==> config.mk <==
export PLATFORM = ihp-sg13g2
export DESIGN_NAME = mfc_driver
export DESIGN_NICKNAME = d
export VERILOG_FILES = /design/src/rtl/mfc_pkg.sv /design/src/rtl/mfc_driver.sv
export SDC_FILE = /design/constraint.sdc
export NUM_CORES = 1
export LEC_CHECK = 0
export ABC_AREA = 1
export BUFFER_PORTS_ARGS = -buffer_cell sg13g2_buf_2
export CORE_ASPECT_RATIO = 1.25
export CORE_MARGIN = 35
export CORE_UTILIZATION = 55
export CTS_BUF_LIST = sg13g2_buf_4
export CTS_CLUSTER_DIAMETER = 150
export DETAILED_ROUTE_END_ITERATION = 6
export PLACE_DENSITY = 0.95
export SETUP_SLACK_MARGIN = 0.02
export SKIP_LAST_GASP = 1
export SYNTH_ARGS = -nofsm -noshare
export SYNTH_HDL_FRONTEND = slang
export SYNTH_SLANG_ARGS = --single-unit
==> constraint.sdc <==
create_clock -name clk -period 3.4 [get_ports clk]
set_input_delay 0.17 -clock clk [delete_from_list [all_inputs] [get_ports clk]]
set_output_delay 0.17 -clock clk [all_outputs]
set_load 0.01 [all_outputs]
==> src/rtl/mfc_pkg.sv <==
// Shared types for the mfc2 comparator driver: FSM states and the captured result layout.
package mfc_pkg;

    localparam int MFC_WIDTH = 16;

    typedef enum logic [1:0] {
        ST_IDLE   = 2'd0,
        ST_SETTLE = 2'd1,
        ST_HOLD   = 2'd2
    } mfc_state_e;

    typedef struct packed {
        logic                   eq;
        logic                   ae;
        logic                   gt;
        logic [MFC_WIDTH/4-1:0] d;
    } mfc_result_t;

endpackage

==> src/rtl/mfc_driver.sv <==
// Clocked, flow-controlled initiator for a delay-modelled mfc2 compare core:
// accept a pair, hold it on the bus for SETTLE_CYCLES, capture the flags, return them.
module mfc_driver
    import mfc_pkg::*;
#(
    parameter int WIDTH         = MFC_WIDTH,
    parameter int SETTLE_CYCLES = 30,
    parameter int CNT_W         = 16
) (
    input  logic               clk,
    input  logic               rst,
    input  logic               in_valid,
    output logic               in_ready,
    input  logic [WIDTH-1:0]   in_a,
    input  logic [WIDTH-1:0]   in_b,
    output logic [WIDTH-1:0]   cmp_a,
    output logic [WIDTH-1:0]   cmp_b,
    input  logic               cmp_eq,
    input  logic               cmp_ae,
    input  logic               cmp_gt,
    input  logic [WIDTH/4-1:0] cmp_d,
    output logic               out_valid,
    input  logic               out_ready,
    output logic               out_eq,
    output logic               out_ae,
    output logic               out_gt,
    output logic [WIDTH/4-1:0] out_d,
    output logic               busy,
    output logic [CNT_W-1:0]   done_cnt
);

    localparam int DW = WIDTH / 4;
    localparam int SW = (SETTLE_CYCLES > 1) ? $clog2(SETTLE_CYCLES) : 1;
    localparam logic [SW-1:0] SETTLE_LOAD = SW'(SETTLE_CYCLES - 1);

    mfc_state_e       state_q, state_d;
    logic [SW-1:0]    cnt_q, cnt_d;
    logic [WIDTH-1:0] a_q, a_d, b_q, b_d;
    logic             eq_q, eq_d, ae_q, ae_d, gt_q, gt_d;
    logic [DW-1:0]    d_q, d_d;
    logic             vld_q, vld_d;
    logic [CNT_W-1:0] done_q, done_d;

    assign in_ready = (state_q == ST_IDLE) && !rst;

    always_comb begin
        state_d = state_q;
        cnt_d   = cnt_q;
        a_d     = a_q;
        b_d     = b_q;
        eq_d    = eq_q;
        ae_d    = ae_q;
        gt_d    = gt_q;
        d_d     = d_q;
        vld_d   = vld_q;
        done_d  = done_q;
        unique case (state_q)
            ST_IDLE: begin
                if (in_valid && in_ready) begin
                    a_d     = in_a;
                    b_d     = in_b;
                    cnt_d   = SETTLE_LOAD;
                    state_d = ST_SETTLE;
                end
            end
            ST_SETTLE: begin
                // Counter reaching zero marks the last cycle of the settle window.
                if (cnt_q == '0) begin
                    eq_d    = cmp_eq;
                    ae_d    = cmp_ae;
                    gt_d    = cmp_gt;
                    d_d     = cmp_d;
                    vld_d   = 1'b1;
                    state_d = ST_HOLD;
                end else begin
                    cnt_d = cnt_q - 1'b1;
                end
            end
            ST_HOLD: begin
                if (out_ready) begin
                    vld_d   = 1'b0;
                    done_d  = done_q + 1'b1;
                    state_d = ST_IDLE;
                end
            end
            default: state_d = ST_IDLE;
        endcase
    end

    always_ff @(posedge clk or posedge rst) begin
        if (rst) begin
            state_q <= ST_IDLE;
            cnt_q   <= '0;
            a_q     <= '0;
            b_q     <= '0;
            eq_q    <= 1'b0;
            ae_q    <= 1'b0;
            gt_q    <= 1'b0;
            d_q     <= '0;
            vld_q   <= 1'b0;
            done_q  <= '0;
        end else begin
            state_q <= state_d;
            cnt_q   <= cnt_d;
            a_q     <= a_d;
            b_q     <= b_d;
            eq_q    <= eq_d;
            ae_q    <= ae_d;
            gt_q    <= gt_d;
            d_q     <= d_d;
            vld_q   <= vld_d;
            done_q  <= done_d;
        end
    end

    assign cmp_a     = a_q;
    assign cmp_b     = b_q;
    assign out_valid = vld_q;
    assign out_eq    = eq_q;
    assign out_ae    = ae_q;
    assign out_gt    = gt_q;
    assign out_d     = d_q;
    assign busy      = (state_q != ST_IDLE);
    assign done_cnt  = done_q;

endmodule
==> flow_metrics.env, run 1 <==
export IMPL_status="complete, but fails checks"
export IMPL_violations="max-fanout violations"
export IMPL_holdBufCountCts=0
export IMPL_fin_ws_ns=1.84
export IMPL_cts_tree="done"
export IMPL_wl_per_cell_um=33.3
export IMPL_h_tree_depth=4
export IMPL_drt_wl_total_mm=10.8
export IMPL_synth_cells=196
export IMPL_synth_nets=239
export IMPL_cts_sinks=63
export IMPL_yosysTopAreaCell="dfrbpq_1"
export IMPL_cts_max_path_buffers=2
export IMPL_synth_cell_type_count=18
export IMPL_yosys_register_bits=63
export IMPL_setup_tns_ns=0
export IMPL_hpwl_mm=9.03
export IMPL_power_uw=2370
export IMPL_ys_flop_type="dfrbpq_1"
export IMPL_antennaDiodeCount=0
export IMPL_min_path_type="in2reg"
export IMPL_cp_end_kind="flip-flop"
export IMPL_timing_slew_headroom_pct=86.6
export IMPL_cp_max_fo=8
export IMPL_rsz0062_at_grt="no"
export IMPL_nFillCells=324
export IMPL_yosys_warnings=1
export IMPL_tightest_slew_ns=0.336
export IMPL_place_ws_ns=1.82
export IMPL_die_area_um2=26200
export IMPL_crit_reg2reg_launch="state_q[1]$_DFFE_PP0P_"
export IMPL_post_route_min_period_ns=1.56
export IMPL_crit_arrival_ns=1.72
export IMPL_p_per_area_nw_per_um2=407
export IMPL_crit_type="reg2reg"
export IMPL_cts_resized=0
export IMPL_ios=101
export IMPL_rows=26
export IMPL_fin_crit_sh_pct=45.9
export IMPL_cts_buffers=17
export IMPL_hold_path_startpoint="out_ready"
export IMPL_fmax_mhz=641
export IMPL_syn_avg_cell_area_um2=23.6
export IMPL_initial_core_util_pct=57.6
export IMPL_postCtsSetupBuffers=0
export IMPL_grt_pass1_vias=1944
export IMPL_finClkSkew_ns=0.00241
export IMPL_areaGrowthSynthToFinish_pct=26.4
export IMPL_insertion_delay_ns=0.27
export IMPL_holdWs_ns=0.0426
export IMPL_core_area_um2=8020
export IMPL_synth_common_cells="63 x dfrbpq_1, 39 x mux2_1, 19 x inv_1"
export IMPL_grtUsageTotal_pct=5.73
export IMPL_die_x_um=152
export IMPL_synth_seq_area_share_pct=66.9
export IMPL_start_kind="flip-flop"
export IMPL_p_leak_uw=0.182
export IMPL_root_buffer="buf_4"
export IMPL_max_cap_viol_count=0
export IMPL_avgViaCountPerCell=5.56
export IMPL_drv_slew=0
export IMPL_vdd_drop_max_mv=2.95
export IMPL_synth_most_common_cell="dfrbpq_1"
export IMPL_dieHeight_um=172
export IMPL_place_inst=305
export IMPL_gp_congestion=0.565
export IMPL_grt_pass1_wl_mm=15.8
export IMPL_final_cells=323
export IMPL_grt_overflow_total=0
export IMPL_io_buffers=100
export IMPL_drv_fanout=1
export IMPL_cp_required_ns=3.56
export IMPL_dr_pass1_iters=4
export IMPL_antenna_found_initial=0
export IMPL_hold_viol_final=0
export IMPL_remaining_drc_errors=0
export IMPL_vias=1796
export IMPL_detail_route_antenna_nets=0
export IMPL_synth_top_area_share_pct=66.9
export IMPL_drt_iter0_drc=77
export IMPL_taps=0
export IMPL_drive_gt1_share_pct=38.1
export IMPL_synth_area_top_cells="dfrbpq_1 67%, mux2_1 15%, xnor2_1 2.8%"
export IMPL_setup_viol=0
export IMPL_syn_area_um2=4620
export IMPL_nets=367
export IMPL_grt_max_degree=17
export IMPL_critPathLaunch="state_q[1]$_DFFE_PP0P_"
export IMPL_clkTransAtPathRegs_ns=0.04
==> through the flow <==
stage	cell area, um^2	util (%)
after global placement	5580	69.6
after floorplan	4620	-
after detailed placement	5580	69.6
after CTS	5830	72.7
final	5830	72.7
after global routing	5830	72.7
==> layer usage <==
layer   global-route usage [%]  routed length, um
Metal2                    14.4               5900
Metal3                    9.14               4780
Metal4                       0                 89
Metal5                       0                  0
==> kinds of logic (layout without fill, tap and decap cells) <==
group | after synthesis | count (layout) | share of synthesized area (%)
buf+inv | 24 | 151 | 3.18
xor+xnor | 13 | 13 | 4.09
flops | 63 | 63 | 66.9
simple gates | 48 | 48 | 8.77
mux | 39 | 39 | 15.3
compound gates | 9 | 9 | 1.77
==> cell usage in the layout, fill, tap and decap left out <==
cell      Yosys  routed
dfrbpq_1     63      63
mux2_1       39      39
nand3_1       6       6
nor2b_1       2       2
xnor2_1       9       9
nor3_1        3       3
buf_2         0     100
xor2_1        4       4
nor2_1       14      14
inv_1        19      20
nand4_1       1       1
o21ai_1       6       6
nand2_2       3       3
buf_1         4      14
nand2_1      16      16
a21oi_1       3       3
nor2_2        1       1
buf_4         1      17
nor3_2        2       2
==> final cells by class <==
class | instances | area (um^2) | share of cell area, %
clock inverters | 1 | 5.44 | 0.0933
clock buffers | 17 | 247 | 4.23
repair buffers | 114 | 1010 | 17.3
flip-flops and latches | 63 | 3090 | 52.9
inverters | 19 | 103 | 1.77
multi-input cells | 109 | 1380 | 23.7
==> registers in the layout, summed over array words and instances (netlist names) <==
register	count
done_cnt	16
out_ae	1
out_valid	1
cmp_a	16
out_d	4
out_eq	1
state_q	2
cmp_b	16
out_gt	1
cnt_q	5
==> worst paths after layout <==
path	endpoint	slack [ns]	depth (start not counted)
max	cmp_a[10]$_DFFE_PP0P_	1.84	8
min	state_q[1]$_DFFE_PP0P_	0.04	2
max reg2reg	cmp_a[10]$_DFFE_PP0P_	1.84	8
min reg2reg	done_cnt[6]$_DFFE_PP0P_	0.29	1
max in group asynchronous	cmp_a[12]$_DFFE_PP0P_	2.46	5
min in group asynchronous	cmp_b[3]$_DFFE_PP0P_	0.16	2
==> power by group <==
group | switching, uW | internal [uW] | total, uW
combinational | 267 | 294 | 561
sequential | 98.9 | 1370 | 1470
clock | 161 | 182 | 343
total | 526 | 1850 | 2370
==> critical path, cell delays in order (launching register included) <==
cell,delay [ns]
dfrbpq_1,0.20
nor2_1,0.07
inv_1,0.05
nor2_1,0.09
nand2_1,0.21
buf_1,0.22
buf_1,0.22
buf_1,0.22
mux2_1,0.17
No activity file was read; power rests on OpenSTA's default activity.
==> run 2, diff against run 1 <==
--- a/config.mk
+++ b/config.mk
@@ -5,15 +5,15 @@
 export SDC_FILE = /design/constraint.sdc
 export NUM_CORES = 1
 export LEC_CHECK = 0
-export ABC_AREA = 1
+export ABC_AREA = 0
 export BUFFER_PORTS_ARGS = -buffer_cell sg13g2_buf_2
 export CORE_ASPECT_RATIO = 1.25
 export CORE_MARGIN = 35
-export CORE_UTILIZATION = 55
+export CORE_UTILIZATION = 51
 export CTS_BUF_LIST = sg13g2_buf_4
 export CTS_CLUSTER_DIAMETER = 150
 export DETAILED_ROUTE_END_ITERATION = 6
-export PLACE_DENSITY = 0.95
+export PLACE_DENSITY = 0.94
 export SETUP_SLACK_MARGIN = 0.02
 export SKIP_LAST_GASP = 1
 export SYNTH_ARGS = -nofsm -noshare
==> constraint.sdc (replaced) <==
create_clock -name clk -period 1.5 [get_ports clk]
set_input_delay 0.075 -clock clk [delete_from_list [all_inputs] [get_ports clk]]
set_output_delay 0.075 -clock clk [all_outputs]
set_load 0.01 [all_outputs]
==> flow_metrics.env, run 2 <==
export IMPL_yosys_warnings=1
export IMPL_drive_gt1_share_pct=34.1
export IMPL_drt_iter0_drc=88
export IMPL_grt_overflow_total=0
export IMPL_cellInternalPower_uw=4300
export IMPL_vias=1994
export IMPL_avgViaCountPerCell=5.66
export IMPL_synth_cells=178
export IMPL_nets=396
export IMPL_syn_avg_cell_area_um2=25.7
export IMPL_whs_path_depth=4
export IMPL_crit_arrival_ns=1.47
export IMPL_tightest_slew_ns=0.256
export IMPL_grt_pass1_wl_mm=16.5
export IMPL_reg2regPathDepth=4
export IMPL_drt_wl_total_mm=12.5
export IMPL_cts_buffers=17
export IMPL_areaGrowthSynthToFinish_pct=42.2
export IMPL_detail_route_antenna_nets=0
export IMPL_insertion_delay_ns=0.29
export IMPL_hold_end="cnt_q[3]$_DFFE_PP0P_"
export IMPL_layout_commonest_cell="buf_2"
export IMPL_cts_max_path_buffers=2
export IMPL_min_path_type="in2reg"
export IMPL_power_uw=5560
export IMPL_taps=0
export IMPL_max_cap_viol_count=0
export IMPL_antenna_found_initial=0
export IMPL_grtUsageTotal_pct=5.78
export IMPL_critPathLaunch="state_q[1]$_DFFE_PP0P_"
export IMPL_yosys_register_bits=63
export IMPL_pwr_share_comb_pct=24.8
export IMPL_vdd_drop_max_mv=8.98
export IMPL_sequentialPowerShare_pct=60.8
export IMPL_drv_fanout=1
export IMPL_final_cell_mix="101 x buf_2, 63 x dfrbpq_1, 41 x mux2_1"
export IMPL_grt_pass1_vias=2056
export IMPL_swShare_pct=22.6
export IMPL_p_sw_uw=1260
export IMPL_synth_cell_type_count=22
export IMPL_synth_common_cells="63 x dfrbpq_1, 41 x mux2_1, 13 x xnor2_1"
export IMPL_gp_congestion=0.558
export IMPL_status="complete, but fails checks"
export IMPL_rsz0062_at_grt="no"
export IMPL_timing_slew_headroom_pct=89.8
export IMPL_root_buffer="buf_4"
export IMPL_wl_per_cell_um=35.4
export IMPL_cts_sinks=63
export IMPL_clkTransAtPathRegs_ns=0.04
export IMPL_cp_end_kind="flip-flop"
export IMPL_crit_reg2reg_launch="state_q[1]$_DFFE_PP0P_"
export IMPL_h_tree_depth=4
export IMPL_postCtsSetupBuffers=0
export IMPL_finClkSkew_ns=0.0122
export IMPL_rows=27
export IMPL_crit_type="reg2reg"
export IMPL_remaining_drc_errors=0
export IMPL_fmax_mhz=761
export IMPL_cp_required_ns=1.66
export IMPL_hold_path_startpoint="in_valid"
export IMPL_initial_core_util_pct=53.1
export IMPL_synth_most_common_cell="dfrbpq_1"
export IMPL_hpwl_mm=8.94
export IMPL_die_x_um=155
export IMPL_synth_area_top_cells="dfrbpq_1 67%, mux2_1 16%, xnor2_1 4.1%"
export IMPL_p_per_area_nw_per_um2=855
export IMPL_dieHeight_um=176
export IMPL_yosysTopAreaCell="dfrbpq_1"
export IMPL_drv_slew=0
export IMPL_cts_tree="done"
export IMPL_r2r_slack_ns=0.19
export IMPL_antennaDiodeCount=0
export IMPL_fin_crit_sh_pct=87.6
export IMPL_post_route_min_period_ns=1.31
export IMPL_setup_viol=0
export IMPL_ys_flop_type="dfrbpq_1"
export IMPL_setup_tns_ns=0
export IMPL_hold_viol_final=0
export IMPL_violations="max-fanout violations"
export IMPL_reg2reg_to="cmp_b[13]$_DFFE_PP0P_"
export IMPL_grt_max_degree=17
export IMPL_io_buffers=100
export IMPL_ios=101
export IMPL_clock_power_share_pct=14.4
export IMPL_start_kind="flip-flop"
export IMPL_p_leak_uw=0.189
export IMPL_core_area_um2=8620
export IMPL_cp_max_fo=8
export IMPL_syn_area_um2=4580
export IMPL_synth_seq_area_share_pct=67.4
export IMPL_synth_nets=221
export IMPL_synth_top_area_share_pct=67.4
export IMPL_dr_pass1_iters=4
export IMPL_die_area_um2=27200
-- run 2: cell count changes in the layout (fill, tap and decap cells not counted), moves of 4 or more --
cell / change
dlygate4sd3_1: +40
buf_1: +6
nor2_1: -10
nand2_1: -5
xnor2_1: +4
nand2b_1: +5
inv_1: -16
-- run 2: worst max-delay path, cell delays in order (launching register included) --
cell and delay [ns]:
dfrbpq_1 0.22, nor3_1 0.23, nand2_1 0.29, buf_1 0.26, mux2_1 0.19
-- run 2: logic make-up (layout without fill, tap and decap cells) --
group / count (synthesis) / count (layout) / synth area share (%)
compound gates: 8 / 8 / 1.70
xor+xnor: 16 / 16 / 5.07
buf+inv: 8 / 182 / 1.15
flops: 63 / 63 / 67.4
mux: 41 / 41 / 16.3
simple gates: 42 / 42 / 8.40
-- run 2: power by group through the flow --
stage                     Combinational [uW]  Sequential [uW]  Clock [uW]
after floorplan                          537             3450           0
after global placement                  1260             3350           0
after CTS                               1370             3360         794
after detailed placement                1300             3380           0
final                                   1380             3380         802
after global routing                    1490             3420         885
-- run 2: how the worst max path moves through the flow --
| stage | to | slack (ns) | cells after the start |
|---|---|---|---|
| floorplan | cmp_a[0]$_DFFE_PP0P_ | 0.11 | 1 |
| global placement | cmp_b[13]$_DFFE_PP0P_ | 0.33 | 4 |
| detailed placement | cmp_a[2]$_DFFE_PP0P_ | 0.25 | 4 |
| CTS | cmp_a[2]$_DFFE_PP0P_ | 0.22 | 4 |
| global route | cmp_b[13]$_DFFE_PP0P_ | 0.09 | 4 |
| finish | cmp_b[13]$_DFFE_PP0P_ | 0.19 | 4 |
-- run 2: final cells by class --
type | instances | area (um^2)
Inverter | 3 | 16.3
Sequential cell | 63 | 3090
Clock inverter | 1 | 5.44
Timing Repair Buffer | 161 | 1710
Fill cell | 344 | 2110
Clock buffer | 17 | 247
Multi-Input combinational cell | 107 | 1440
-- run 2: layer usage --
layer | track usage [%] | wire length (um) | part of all wire, %
Metal4 | 0 | 121 | 0.97
Metal2 | 15.4 | 7430 | 60
Metal3 | 8.45 | 4920 | 39
Metal5 | 0 | 0 | 0
-- run 2: stage by stage --
stage | cells | hold WS (ns) | area (um^2) | utilization (%) | worst slack [ns]
2_1_floorplan | 178 | 0.156 | 4580 | - | 0.113
3_3_place_gp | 294 | 0.234 | 5600 | 65.0 | 0.326
3_5_place_dp | 294 | 0.236 | 5600 | 65.0 | 0.251
4_1_cts | 347 | 0.00188 | 6430 | 74.5 | 0.220
5_1_grt | 352 | 0.0935 | 6510 | 75.5 | 0.0902
6_report | 352 | 0.116 | 6510 | 75.5 | 0.186
-- run 2: repair_timing --
action	CTS	global route
resized for setup	0	0
hold buffers	35	5
endpoints found under the setup margin	0	0
hold endpoints to repair	35	5
